--- src/rtl/apb_reg_bridge.sv ---
// rtl/apb_reg_bridge.sv - APB slave front end for the general-purpose register bank
//
// Purpose: decodes one APB transfer at a time, latches address/write data for
// the bank, issues a one-cycle read or write strobe, inserts the wait states
// the bank needs and returns read data or an out-of-range error response.
//
// Ports:
//   SYS_CLK    in   clock, rising edge
//   rst        in   asynchronous active-high reset
//   PSEL       in   slave select
//   PENABLE    in   access phase indicator
//   PWRITE     in   1 = write, 0 = read
//   PADDR      in   register address
//   PWDATA     in   write data
//   PRDATA     out  read data, non-zero only on the completing cycle of a good read
//   PREADY     out  transfer complete
//   PSLVERR    out  error response, qualified by PREADY
//   read_flag  out  one-cycle read strobe to the bank
//   write_flag out  one-cycle write strobe to the bank
//   amba_addr  out  latched transfer address
//   data_in    out  latched write data
//   reg_rdata  in   bank read data (OR of all registers' data_out)

module apb_reg_bridge #(
  parameter int DATA_WIDTH = 8,
  parameter int NUM_REGS   = 16
) (
  input  logic                  SYS_CLK,
  input  logic                  rst,
  input  logic                  PSEL,
  input  logic                  PENABLE,
  input  logic                  PWRITE,
  input  logic [DATA_WIDTH-1:0] PADDR,
  input  logic [DATA_WIDTH-1:0] PWDATA,
  output logic [DATA_WIDTH-1:0] PRDATA,
  output logic                  PREADY,
  output logic                  PSLVERR,
  output logic                  read_flag,
  output logic                  write_flag,
  output logic [DATA_WIDTH-1:0] amba_addr,
  output logic [DATA_WIDTH-1:0] data_in,
  input  logic [DATA_WIDTH-1:0] reg_rdata
);

  localparam logic [2:0] S_IDLE  = 3'd0;
  localparam logic [2:0] S_WRITE = 3'd1;
  localparam logic [2:0] S_READ  = 3'd2;
  localparam logic [2:0] S_RWAIT = 3'd3;
  localparam logic [2:0] S_ERR   = 3'd4;
  localparam logic [2:0] S_DONE  = 3'd5;

  // One extra bit so NUM_REGS = 2^DATA_WIDTH is representable and never
  // matched by any address.
  localparam logic [DATA_WIDTH:0] LP_NUM_REGS = NUM_REGS[DATA_WIDTH:0];

  logic [2:0]            r_state;
  logic [2:0]            w_state_nxt;
  logic                  r_dir;
  logic                  r_err;
  logic [DATA_WIDTH-1:0] r_addr;
  logic [DATA_WIDTH-1:0] r_wdata;
  logic [DATA_WIDTH-1:0] r_rdata;

  logic w_setup;
  logic w_addr_bad;
  logic w_done;

  assign w_setup    = PSEL & ~PENABLE;
  assign w_addr_bad = ({1'b0, PADDR} >= LP_NUM_REGS);
  assign w_done     = (r_state == S_DONE);

  always_comb begin
    w_state_nxt = S_IDLE;
    case (r_state)
      S_IDLE: begin
        if (w_setup) begin
          if (w_addr_bad)  w_state_nxt = S_ERR;
          else if (PWRITE) w_state_nxt = S_WRITE;
          else             w_state_nxt = S_READ;
        end
      end
      // Dropping PSEL anywhere in the transfer abandons it without a response.
      S_WRITE: w_state_nxt = PSEL ? S_DONE  : S_IDLE;
      S_READ:  w_state_nxt = PSEL ? S_RWAIT : S_IDLE;
      S_RWAIT: w_state_nxt = PSEL ? S_DONE  : S_IDLE;
      S_ERR:   w_state_nxt = PSEL ? S_DONE  : S_IDLE;
      default: w_state_nxt = S_IDLE;
    endcase
  end

  always_ff @(posedge SYS_CLK or posedge rst) begin
    if (rst) begin
      r_state <= S_IDLE;
      r_dir   <= 1'b0;
      r_err   <= 1'b0;
      r_addr  <= '0;
      r_wdata <= '0;
      r_rdata <= '0;
    end else begin
      r_state <= w_state_nxt;
      if (r_state == S_IDLE && w_setup) begin
        r_addr  <= PADDR;
        r_wdata <= PWDATA;
        r_dir   <= PWRITE;
        r_err   <= w_addr_bad;
      end else if (w_state_nxt == S_IDLE) begin
        r_err   <= 1'b0;
      end
      // The bank registered its data_out at the end of READ, so it is
      // stable throughout RWAIT.
      if (r_state == S_RWAIT) begin
        r_rdata <= reg_rdata;
      end
    end
  end

  assign PREADY     = w_done;
  assign PSLVERR    = w_done & r_err;
  assign PRDATA     = (w_done & ~r_dir & ~r_err) ? r_rdata : '0;
  assign read_flag  = (r_state == S_READ);
  assign write_flag = (r_state == S_WRITE);
  assign amba_addr  = r_addr;
  assign data_in    = r_wdata;

endmodule

--- config.mk ---
export PLATFORM = asap7
export DESIGN_NAME = apb_reg_bridge
export DESIGN_NICKNAME = d
export VERILOG_FILES = /design/src/rtl/apb_reg_bridge.sv
export SDC_FILE = /design/constraint.sdc
export NUM_CORES = 1
export LEC_CHECK = 0
export ABC_CLOCK_PERIOD_IN_PS = 145
export BUFFER_PORTS_ARGS = -buffer_cell BUFx4_ASAP7_75t_R
export CAP_MARGIN = 40
export CORE_ASPECT_RATIO = 2
export CORE_MARGIN = 1.5
export CORE_UTILIZATION = 45
export CORNER = BC
export CTS_BUF_LIST = BUFx8_ASAP7_75t_R BUFx16f_ASAP7_75t_R
export DETAILED_ROUTE_END_ITERATION = 6
export PLACE_DENSITY = 0.76
export SLEW_MARGIN = 20
export SYNTH_ARGS = -nofsm -noshare
export SYNTH_HDL_FRONTEND = slang
export SYNTH_SLANG_ARGS = --single-unit
--- constraint.sdc ---
# times in ps, capacitances in fF
create_clock -name SYS_CLK -period 145 [get_ports SYS_CLK]
set_input_delay 0 -clock SYS_CLK [delete_from_list [all_inputs] [get_ports SYS_CLK]]
set_output_delay 0 -clock SYS_CLK [all_outputs]
set_load 1 [all_outputs]
==> out/results.md, run 1 <==
| Result | This run |
| --- | --- |
| Largest fanout of any net on the critical path | 8 |
| Worst EP required | 145 ps |
| Async set or reset register ratio after synthesis | 1.00 |
| Synth Instances | 145 |
| Post-route clock skew | 0.641 ps |
| Worst Tran Pin Value | 67.4 ps |
| Number of max-cap violations | 0 |
| Normalized max-slew margin | 0.790 |
| Worst Setup End Kind | output pin |
| Number of synthesized register bits | 29 |
| Sw Pwr | 475 µW |
| Vias in the first global route | 1988 |
| Logic gate share of total power | 0.472 |
| Setup repair after global routing missed its margin | yes |
| Clock tree sinks | 29 |
| First-iteration detailed-routing DRC count | 41 |
| Maximum root-to-sink buffer count | 2 |
| Setup violations, final | 40 |
| # H-tree levels | 2 |
| Routed wire length per instance | 1.42 µm |
| Worst setup slack after placement | -14.5 ps |
| Final Cell Area | 38.6 µm² |
| Worst Setup Start Kind | register |
| Half-perimeter wire length after placement | 358 µm |
| Violated checks | negative setup slack |
| Die boundary width | 7.87 µm |
| Y dimension of the die | 12.7 µm |
| Global-route wire length before repair | 885 µm |
| Main synth FF type | DFFASRHQNx1 |
| Area growth syn-to-layout | 80.7% |
| GRT Resource Usage Total | 0.0684 |
| Total detailed-routing wirelength | 538 µm |
| Clock Power Share | 0.176 |
| FMAX | 5.45 GHz |
| Leakage dissipation | 0.0235 µW |
| Proportion of synthesized chip area in sequential cells | 0.514 |
| Maximum vdd drop | 0.0164 V |
| Proportion of layout cells with a drive suffix above 1 | 0.660 |
| Tot Pwr | 1540 µW |
| Power density over cell area | 39800 nW/µm² |
| Congestion Overflow GR | 0 |
| M2 Routed Length | 164 µm |
| Arrival time at the worst endpoint | 183 ps |
| Worst Slack Setup Final | -38.4 ps |
| Number of buffers inserted by port buffering | 56 |
| Type of the tightest min-delay check | in2reg |
| Clock transition at the registers of the reported paths | 9 ps |
| Weighted congestion at the end of routability-driven global placement | 0.530 |
| Highest-count cells in the layout ignoring fill and taps | BUFx2 (55), BUFx4 (44), DFFASRHQNx1 (29), TIEHIx1 (29) |
| Number of placed I/O pins | 57 |
| Post-layout nets | 337 |
| Clock buffer count from CTS | 5 |
| Mean area per synthesized cell | 0.147 µm² |
| Total length of routed M3 wires | 300 µm |
| Proportion of power drawn by flip-flops and latches | 0.352 |
| Post-route ant nets | 0 |
| Dpl cell area | 30.9 µm² |
| Run status | finished with violations |
| Router iterations before antenna repair | 4 |
| Number of antenna repair diodes | 0 |
| Internal power of the cells | 1060 µW |
| Die ar. | 100 µm² |
| Post-synthesis instance area | 21.4 µm² |
| Net switching share of the total power | 0.309 |
| Detail Route M4 WL | 39 µm |
| Std cell rows | 35 |
| Detailed-route via count | 1854 |
| Root buffer selected by CTS | BUFx8 |
| CTS tree | built |
| Clock latency reported for the late side of the worst-skew pair | 34 ps |
| Final Critical Period | 183 ps |
| Library cells used by synthesis | 21 |
| Worst Path Class, Setup | reg2out |
| Number of endpoints with negative hold slack in the final report | 0 |
| Fin Hold WS | 3.10 ps |
| Via/cell ratio | 4.89 |
| Final clock period utilization by the worst path | 1.27 |
| Most common cell after layout, fill and taps aside | BUFx2 |
| Core Region | 45.9 µm² |
| Effective utilization at floorplan | 0.465 |
| Synthesis warning total | 1 |
| Largest net degree at the start of global routing | 30 |
| Final Max Slew Viols | 0 |
| Number of remaining DRC errors | 0 |
[stage by stage]
stage	TNS [ps]	utilization	std cells
final	-1014	0.841	379
after global routing	-1229	0.841	379
after CTS	-784	0.817	378
after detailed placement	-378	0.674	306
after global placement	-368	0.674	306
after floorplan	-211	-	173
[worst paths after layout]
check | start | endpoint | slack, ps | cells past startpoint
setup reg to reg | r_state[2] | r_rdata[3] | -32 | 8
max in group asynchronous | rst | data_in[0] | 122 | 4
hold reg to reg | r_dir | r_dir | 50 | 2
setup / recovery | r_state[2] | PRDATA[3] | -38 | 6
hold / removal | PSEL | r_state[2] | 3 | 3
min in group asynchronous | rst | amba_addr[1] | 5 | 4
[worst max-delay path: stages (launching register included)]
cell and delay, ps:
DFFASRHQNx1 45, BUFx6f 17, OR3x1 22, OR3x1 22
BUFx6f 17, NOR2x1 10, BUFx4f 14
[state kept, by name, summed over array words and instances, names as in the netlist]
name and flops:
amba_addr 8, r_err 1, r_state 3, data_in 8, r_rdata 8, r_dir 1
[per-layer routing]
metal / global-route usage / share of wire
M2: 0.127 / 0.30
M3: 0.152 / 0.56
M4: 0.0224 / 0.072
M5: 0.0277 / 0.063
M6: 0 / 0
M7: 0 / 0
[layout make-up]
type | instances | area, µm²
tie cells | 29 | 1.27
flip-flops and latches | 29 | 11.0
clock buffers | 5 | 0.875
fillers | 187 | 7.30
inverters | 25 | 1.14
repair buffers | 137 | 12.8
multi-input cells | 81 | 9.30
well taps | 70 | 2.04
clock inverters | 3 | 0.160
[power groups by stage]
stage / clock network, µW / registers (µW) / logic [µW]
after detailed placement: 0 / 523 / 591
after global placement: 0 / 521 / 588
after CTS: 273 / 519 / 679
after global routing: 285 / 548 / 758
final: 271 / 541 / 726
after floorplan: 0 / 509 / 366
[cell families after synthesis]
group / after synthesis / share of synthesized area
compound gates: 32 / 0.158
flops: 29 / 0.514
buf+inv: 34 / 0.118
simple gates: 49 / 0.208
other cells: 1 / 0.00205
[timing repair]
item | CTS | global route
pin swaps | 4 | 4
gates cloned | 4 | 0
hold buffers | 53 | 0
setup buffers | 7 | 2
endpoints found under the setup margin | 37 | 41
resized for setup | 29 | 20
hold endpoints to repair | 57 | 0
[synthesized netlist by cell type, types with 2 or more instances]
| library cell | number | area share |
|---|---|---|
| DFFASRHQNx1 | 29 | 0.51 |
| NAND2x1 | 27 | 0.11 |
| OA21x2 | 26 | 0.12 |
| INVx1 | 25 | 0.051 |
| NOR2x1 | 10 | 0.041 |
| BUFx6f | 5 | 0.034 |
| OR3x1 | 4 | 0.016 |
| AND3x1 | 3 | 0.012 |
| BUFx12f | 2 | 0.025 |
| BUFx3 | 2 | 0.0082 |
| NAND2x2 | 2 | 0.014 |
Power figures use the tool's default switching activity.
==> inputs of run 2 (changes only) <==
--- a/config.mk
+++ b/config.mk
@@ -17,3 +17,3 @@
 export PLACE_DENSITY = 0.76
-export SLEW_MARGIN = 20
+export SETUP_SLACK_MARGIN = 20.0
 export SYNTH_ARGS = -nofsm -noshare
==> constraint.sdc (replaced) <==
# times in ps, capacitances in fF
create_clock -name SYS_CLK -period 145 [get_ports SYS_CLK]
set_input_delay 14.5 -clock SYS_CLK [delete_from_list [all_inputs] [get_ports SYS_CLK]]
set_output_delay 14.5 -clock SYS_CLK [all_outputs]
set_load 1 [all_outputs]
==> out/results.md, run 2 (synthesized netlist as in run 1, its figures left out) <==
| Result | This run | Delta |
| --- | --- | --- |
| Run status | finished with violations | unchanged |
| Violated checks | negative setup slack | unchanged |
| Final Max Slew Viols | 0 | unchanged |
| Post-layout nets | 309 | was 337 |
| Weighted congestion at the end of routability-driven global placement | 0.570 | was 0.530 |
| Final Critical Period | 195 ps | was 183 ps |
| Worst Setup SP | r_state[1] | was r_state[2] |
| GRT Resource Usage Total | 0.0642 | was 0.0684 |
| Clock buffer count from CTS | 5 | unchanged |
| Largest fanout of any net on the critical path | 8 | unchanged |
| Worst EP required | 131 ps | was 145 ps |
| Global-route wire length before repair | 810 µm | was 885 µm |
| Number of cells on the worst reg-to-reg path | 7 | was 8 |
| Congestion Overflow GR | 0 | unchanged |
| Via/cell ratio | 4.95 | was 4.89 |
| R2r startpoint | r_state[2] | unchanged |
| Half-perimeter wire length after placement | 371 µm | was 358 µm |
| Number of remaining DRC errors | 0 | unchanged |
| Worst Path Class, Setup | reg2out | unchanged |
| # H-tree levels | 2 | unchanged |
| Worst Tran Pin Value | 68.4 ps | was 67.4 ps |
| Worst path bufs/invs | 3 | unchanged |
| FMAX | 5.14 GHz | was 5.45 GHz |
| Maximum vdd drop | 0.0176 V | was 0.0164 V |
| Total detailed-routing wirelength | 507 µm | was 538 µm |
| Most common cell type on the critical path | OR3x1 |  |
| Arrival time at the worst endpoint | 180 ps | was 183 ps |
| Setup repair after global routing missed its margin | yes | unchanged |
| Setup violations, final | 40 | unchanged |
| Endpoint of the worst-slack reg-to-reg timing path | data_in[7] | was r_rdata[3] |
| Clock latency reported for the late side of the worst-skew pair | 35 ps | was 34 ps |
| Clock tree sinks | 29 | unchanged |
| Std cell rows | 35 | unchanged |
| Detailed-route via count | 1737 | was 1854 |
| Worst Setup Start Kind | register | unchanged |
| Post-route ant nets | 0 | unchanged |
| Type of the tightest min-delay check | in2reg | unchanged |
| Share of the core filled with cells | 0.798 | was 0.841 |
| Most common cell after layout, fill and taps aside | BUFx4 | was BUFx2 |
| CTS tree | built | unchanged |
| Clock transition at the registers of the reported paths | 11 ps | was 9 ps |
| First-iteration detailed-routing DRC count | 32 | was 41 |
| Number of max-cap violations | 0 | unchanged |
| Layout Cells excl Fill | 351 | was 379 |
| Normalized max-slew margin | 0.786 | was 0.790 |
| Number of stages on the worst setup path | 6 | unchanged |
| End point of the most critical hold path | r_dir | was r_state[2] |
| Vias in the first global route | 1729 | was 1988 |
| Tot Pwr | 1540 µW | about the same |
| Number of cells after detailed placement | 306 | unchanged |
| Highest-count cells in the layout ignoring fill and taps | BUFx4 (35), DFFASRHQNx1 (29), TIEHIx1 (29), BUFx2 (27), OA21x2 (26) | was BUFx2 (55), BUFx4 (44), DFFASRHQNx1 (29), TIEHIx1 (29) |
| Routed wire length per instance | 1.44 µm | was 1.42 µm |
| Power density over cell area | 42000 nW/µm² | was 39800 nW/µm² |
| Critical path cell sequence | INVx1 > OR3x1 > OR3x1 > BUFx6f > NOR2x1 > BUFx4f | was BUFx6f > OR3x1 > OR3x1 > BUFx6f > NOR2x1 > BUFx4f |
| Worst Slack Setup Final | -49.7 ps | was -38.4 ps |
| Maximum root-to-sink buffer count | 2 | unchanged |
| Number of antenna repair diodes | 0 | unchanged |
| Leakage dissipation | 0.0224 µW | was 0.0235 µW |
| Root buffer selected by CTS | BUFx8 | unchanged |
| Number of placed I/O pins | 57 | unchanged |
| Die boundary width | 7.87 µm | unchanged |
| Effective utilization at floorplan | 0.465 | unchanged |
| Largest net degree at the start of global routing | 30 | unchanged |
| Number of buffers inserted by port buffering | 56 | unchanged |
| Worst Setup End Kind | output pin | unchanged |
| Final clock period utilization by the worst path | 1.34 | was 1.27 |
| Total Negative Setup Slacks | -1211 ps | was -1014 ps |
| Core Region | 45.9 µm² | unchanged |
| Min-Delay Startpoint | PWRITE | was PSEL |
| Standard cell with the maximum stage delay on the critical path | DFFASRHQNx1 | unchanged |
| Router iterations before antenna repair | 4 | unchanged |
| Die ar. | 100 µm² | unchanged |
| Proportion of layout cells with a drive suffix above 1 | 0.605 | was 0.660 |
| Area growth syn-to-layout | 71.6% | was 80.7% |
| Largest stage delay on the critical path | 43 ps | was 45 ps |
| Worst reg2reg setup slack | -33 ps | was -32 ps |
| Y dimension of the die | 12.7 µm | unchanged |
| Number of endpoints with negative hold slack in the final report | 0 | unchanged |
| Largest delay contributor family on the critical path | simple AND/OR/NAND/NOR gates | unchanged |
| Post-route clock skew | 1.62 ps | was 0.641 ps |
| WHS Path Cells | 2 | was 3 |
## run 2: cell types whose count changed in the layout (fill, tap and decap cells not counted), sizes merged
cell  previous run  this run
INV             28        27
BUF            142       115
## run 2: layer usage
layer	up-vias	global-route usage	routed length, µm
M5	2	0.0297	30
M3	103	0.142	281
M4	43	0.0266	39
M2	898	0.112	155
M6	0	0	0
M7	-	0	0
M1	691	-	-
## run 2: how the worst max path moves through the flow
stage	endpoint	slack (ps)
detailed placement	amba_addr[1]	-20
global placement	amba_addr[3]	-19
floorplan	amba_addr[0]	-13
global route	PRDATA[3]	-56
finish	PRDATA[3]	-50
CTS	PRDATA[3]	-46
## run 2: worst register-to-register path, stage by stage (launching register included)
cell and delay [ps]:
DFFASRHQNx1 43, BUFx3 17, BUFx6f 14, NAND2x2 7, OR3x2 32, BUFx6f 23
NAND2x1 11, OA21x2 17
## run 2: repair_timing
action	in CTS	in global routing
hold buffers	25	0
endpoints found under the hold margin	25	0
setup buffers	8	1
setup endpoints to repair	44	44
pin swaps	6	2
gates cloned	3	0
gates resized for setup	29	18
## run 2: cell type report
type	count	area, µm²
sequential	29	11.0
timing repair buffer	109	11.0
fill	212	9.26
multi-input combinational	81	9.05
tap	70	2.04
tie	29	1.27
inverter	25	1.14
clock buffer	6	1.05
clock inverter	2	0.160
## run 2: per-stage QoR
stage | setup WS [ps] | hold WS [ps] | instance area, µm²
finish | -49.7 | 1.49 | 36.7
global route | -55.6 | 0.342 | 36.7
CTS | -46.4 | 0.554 | 35.8
detailed placement | -19.7 | 35.7 | 31.1
global placement | -19.4 | 35.5 | 31.1
floorplan | -13.1 | 13.3 | 23.2
## run 2: power breakdown
part           internal, µW  leakage [µW]  switching (µW)
Clock                   194       0.00103             121
Sequential              426       0.00334            95.7
Combinational           445        0.0181             259
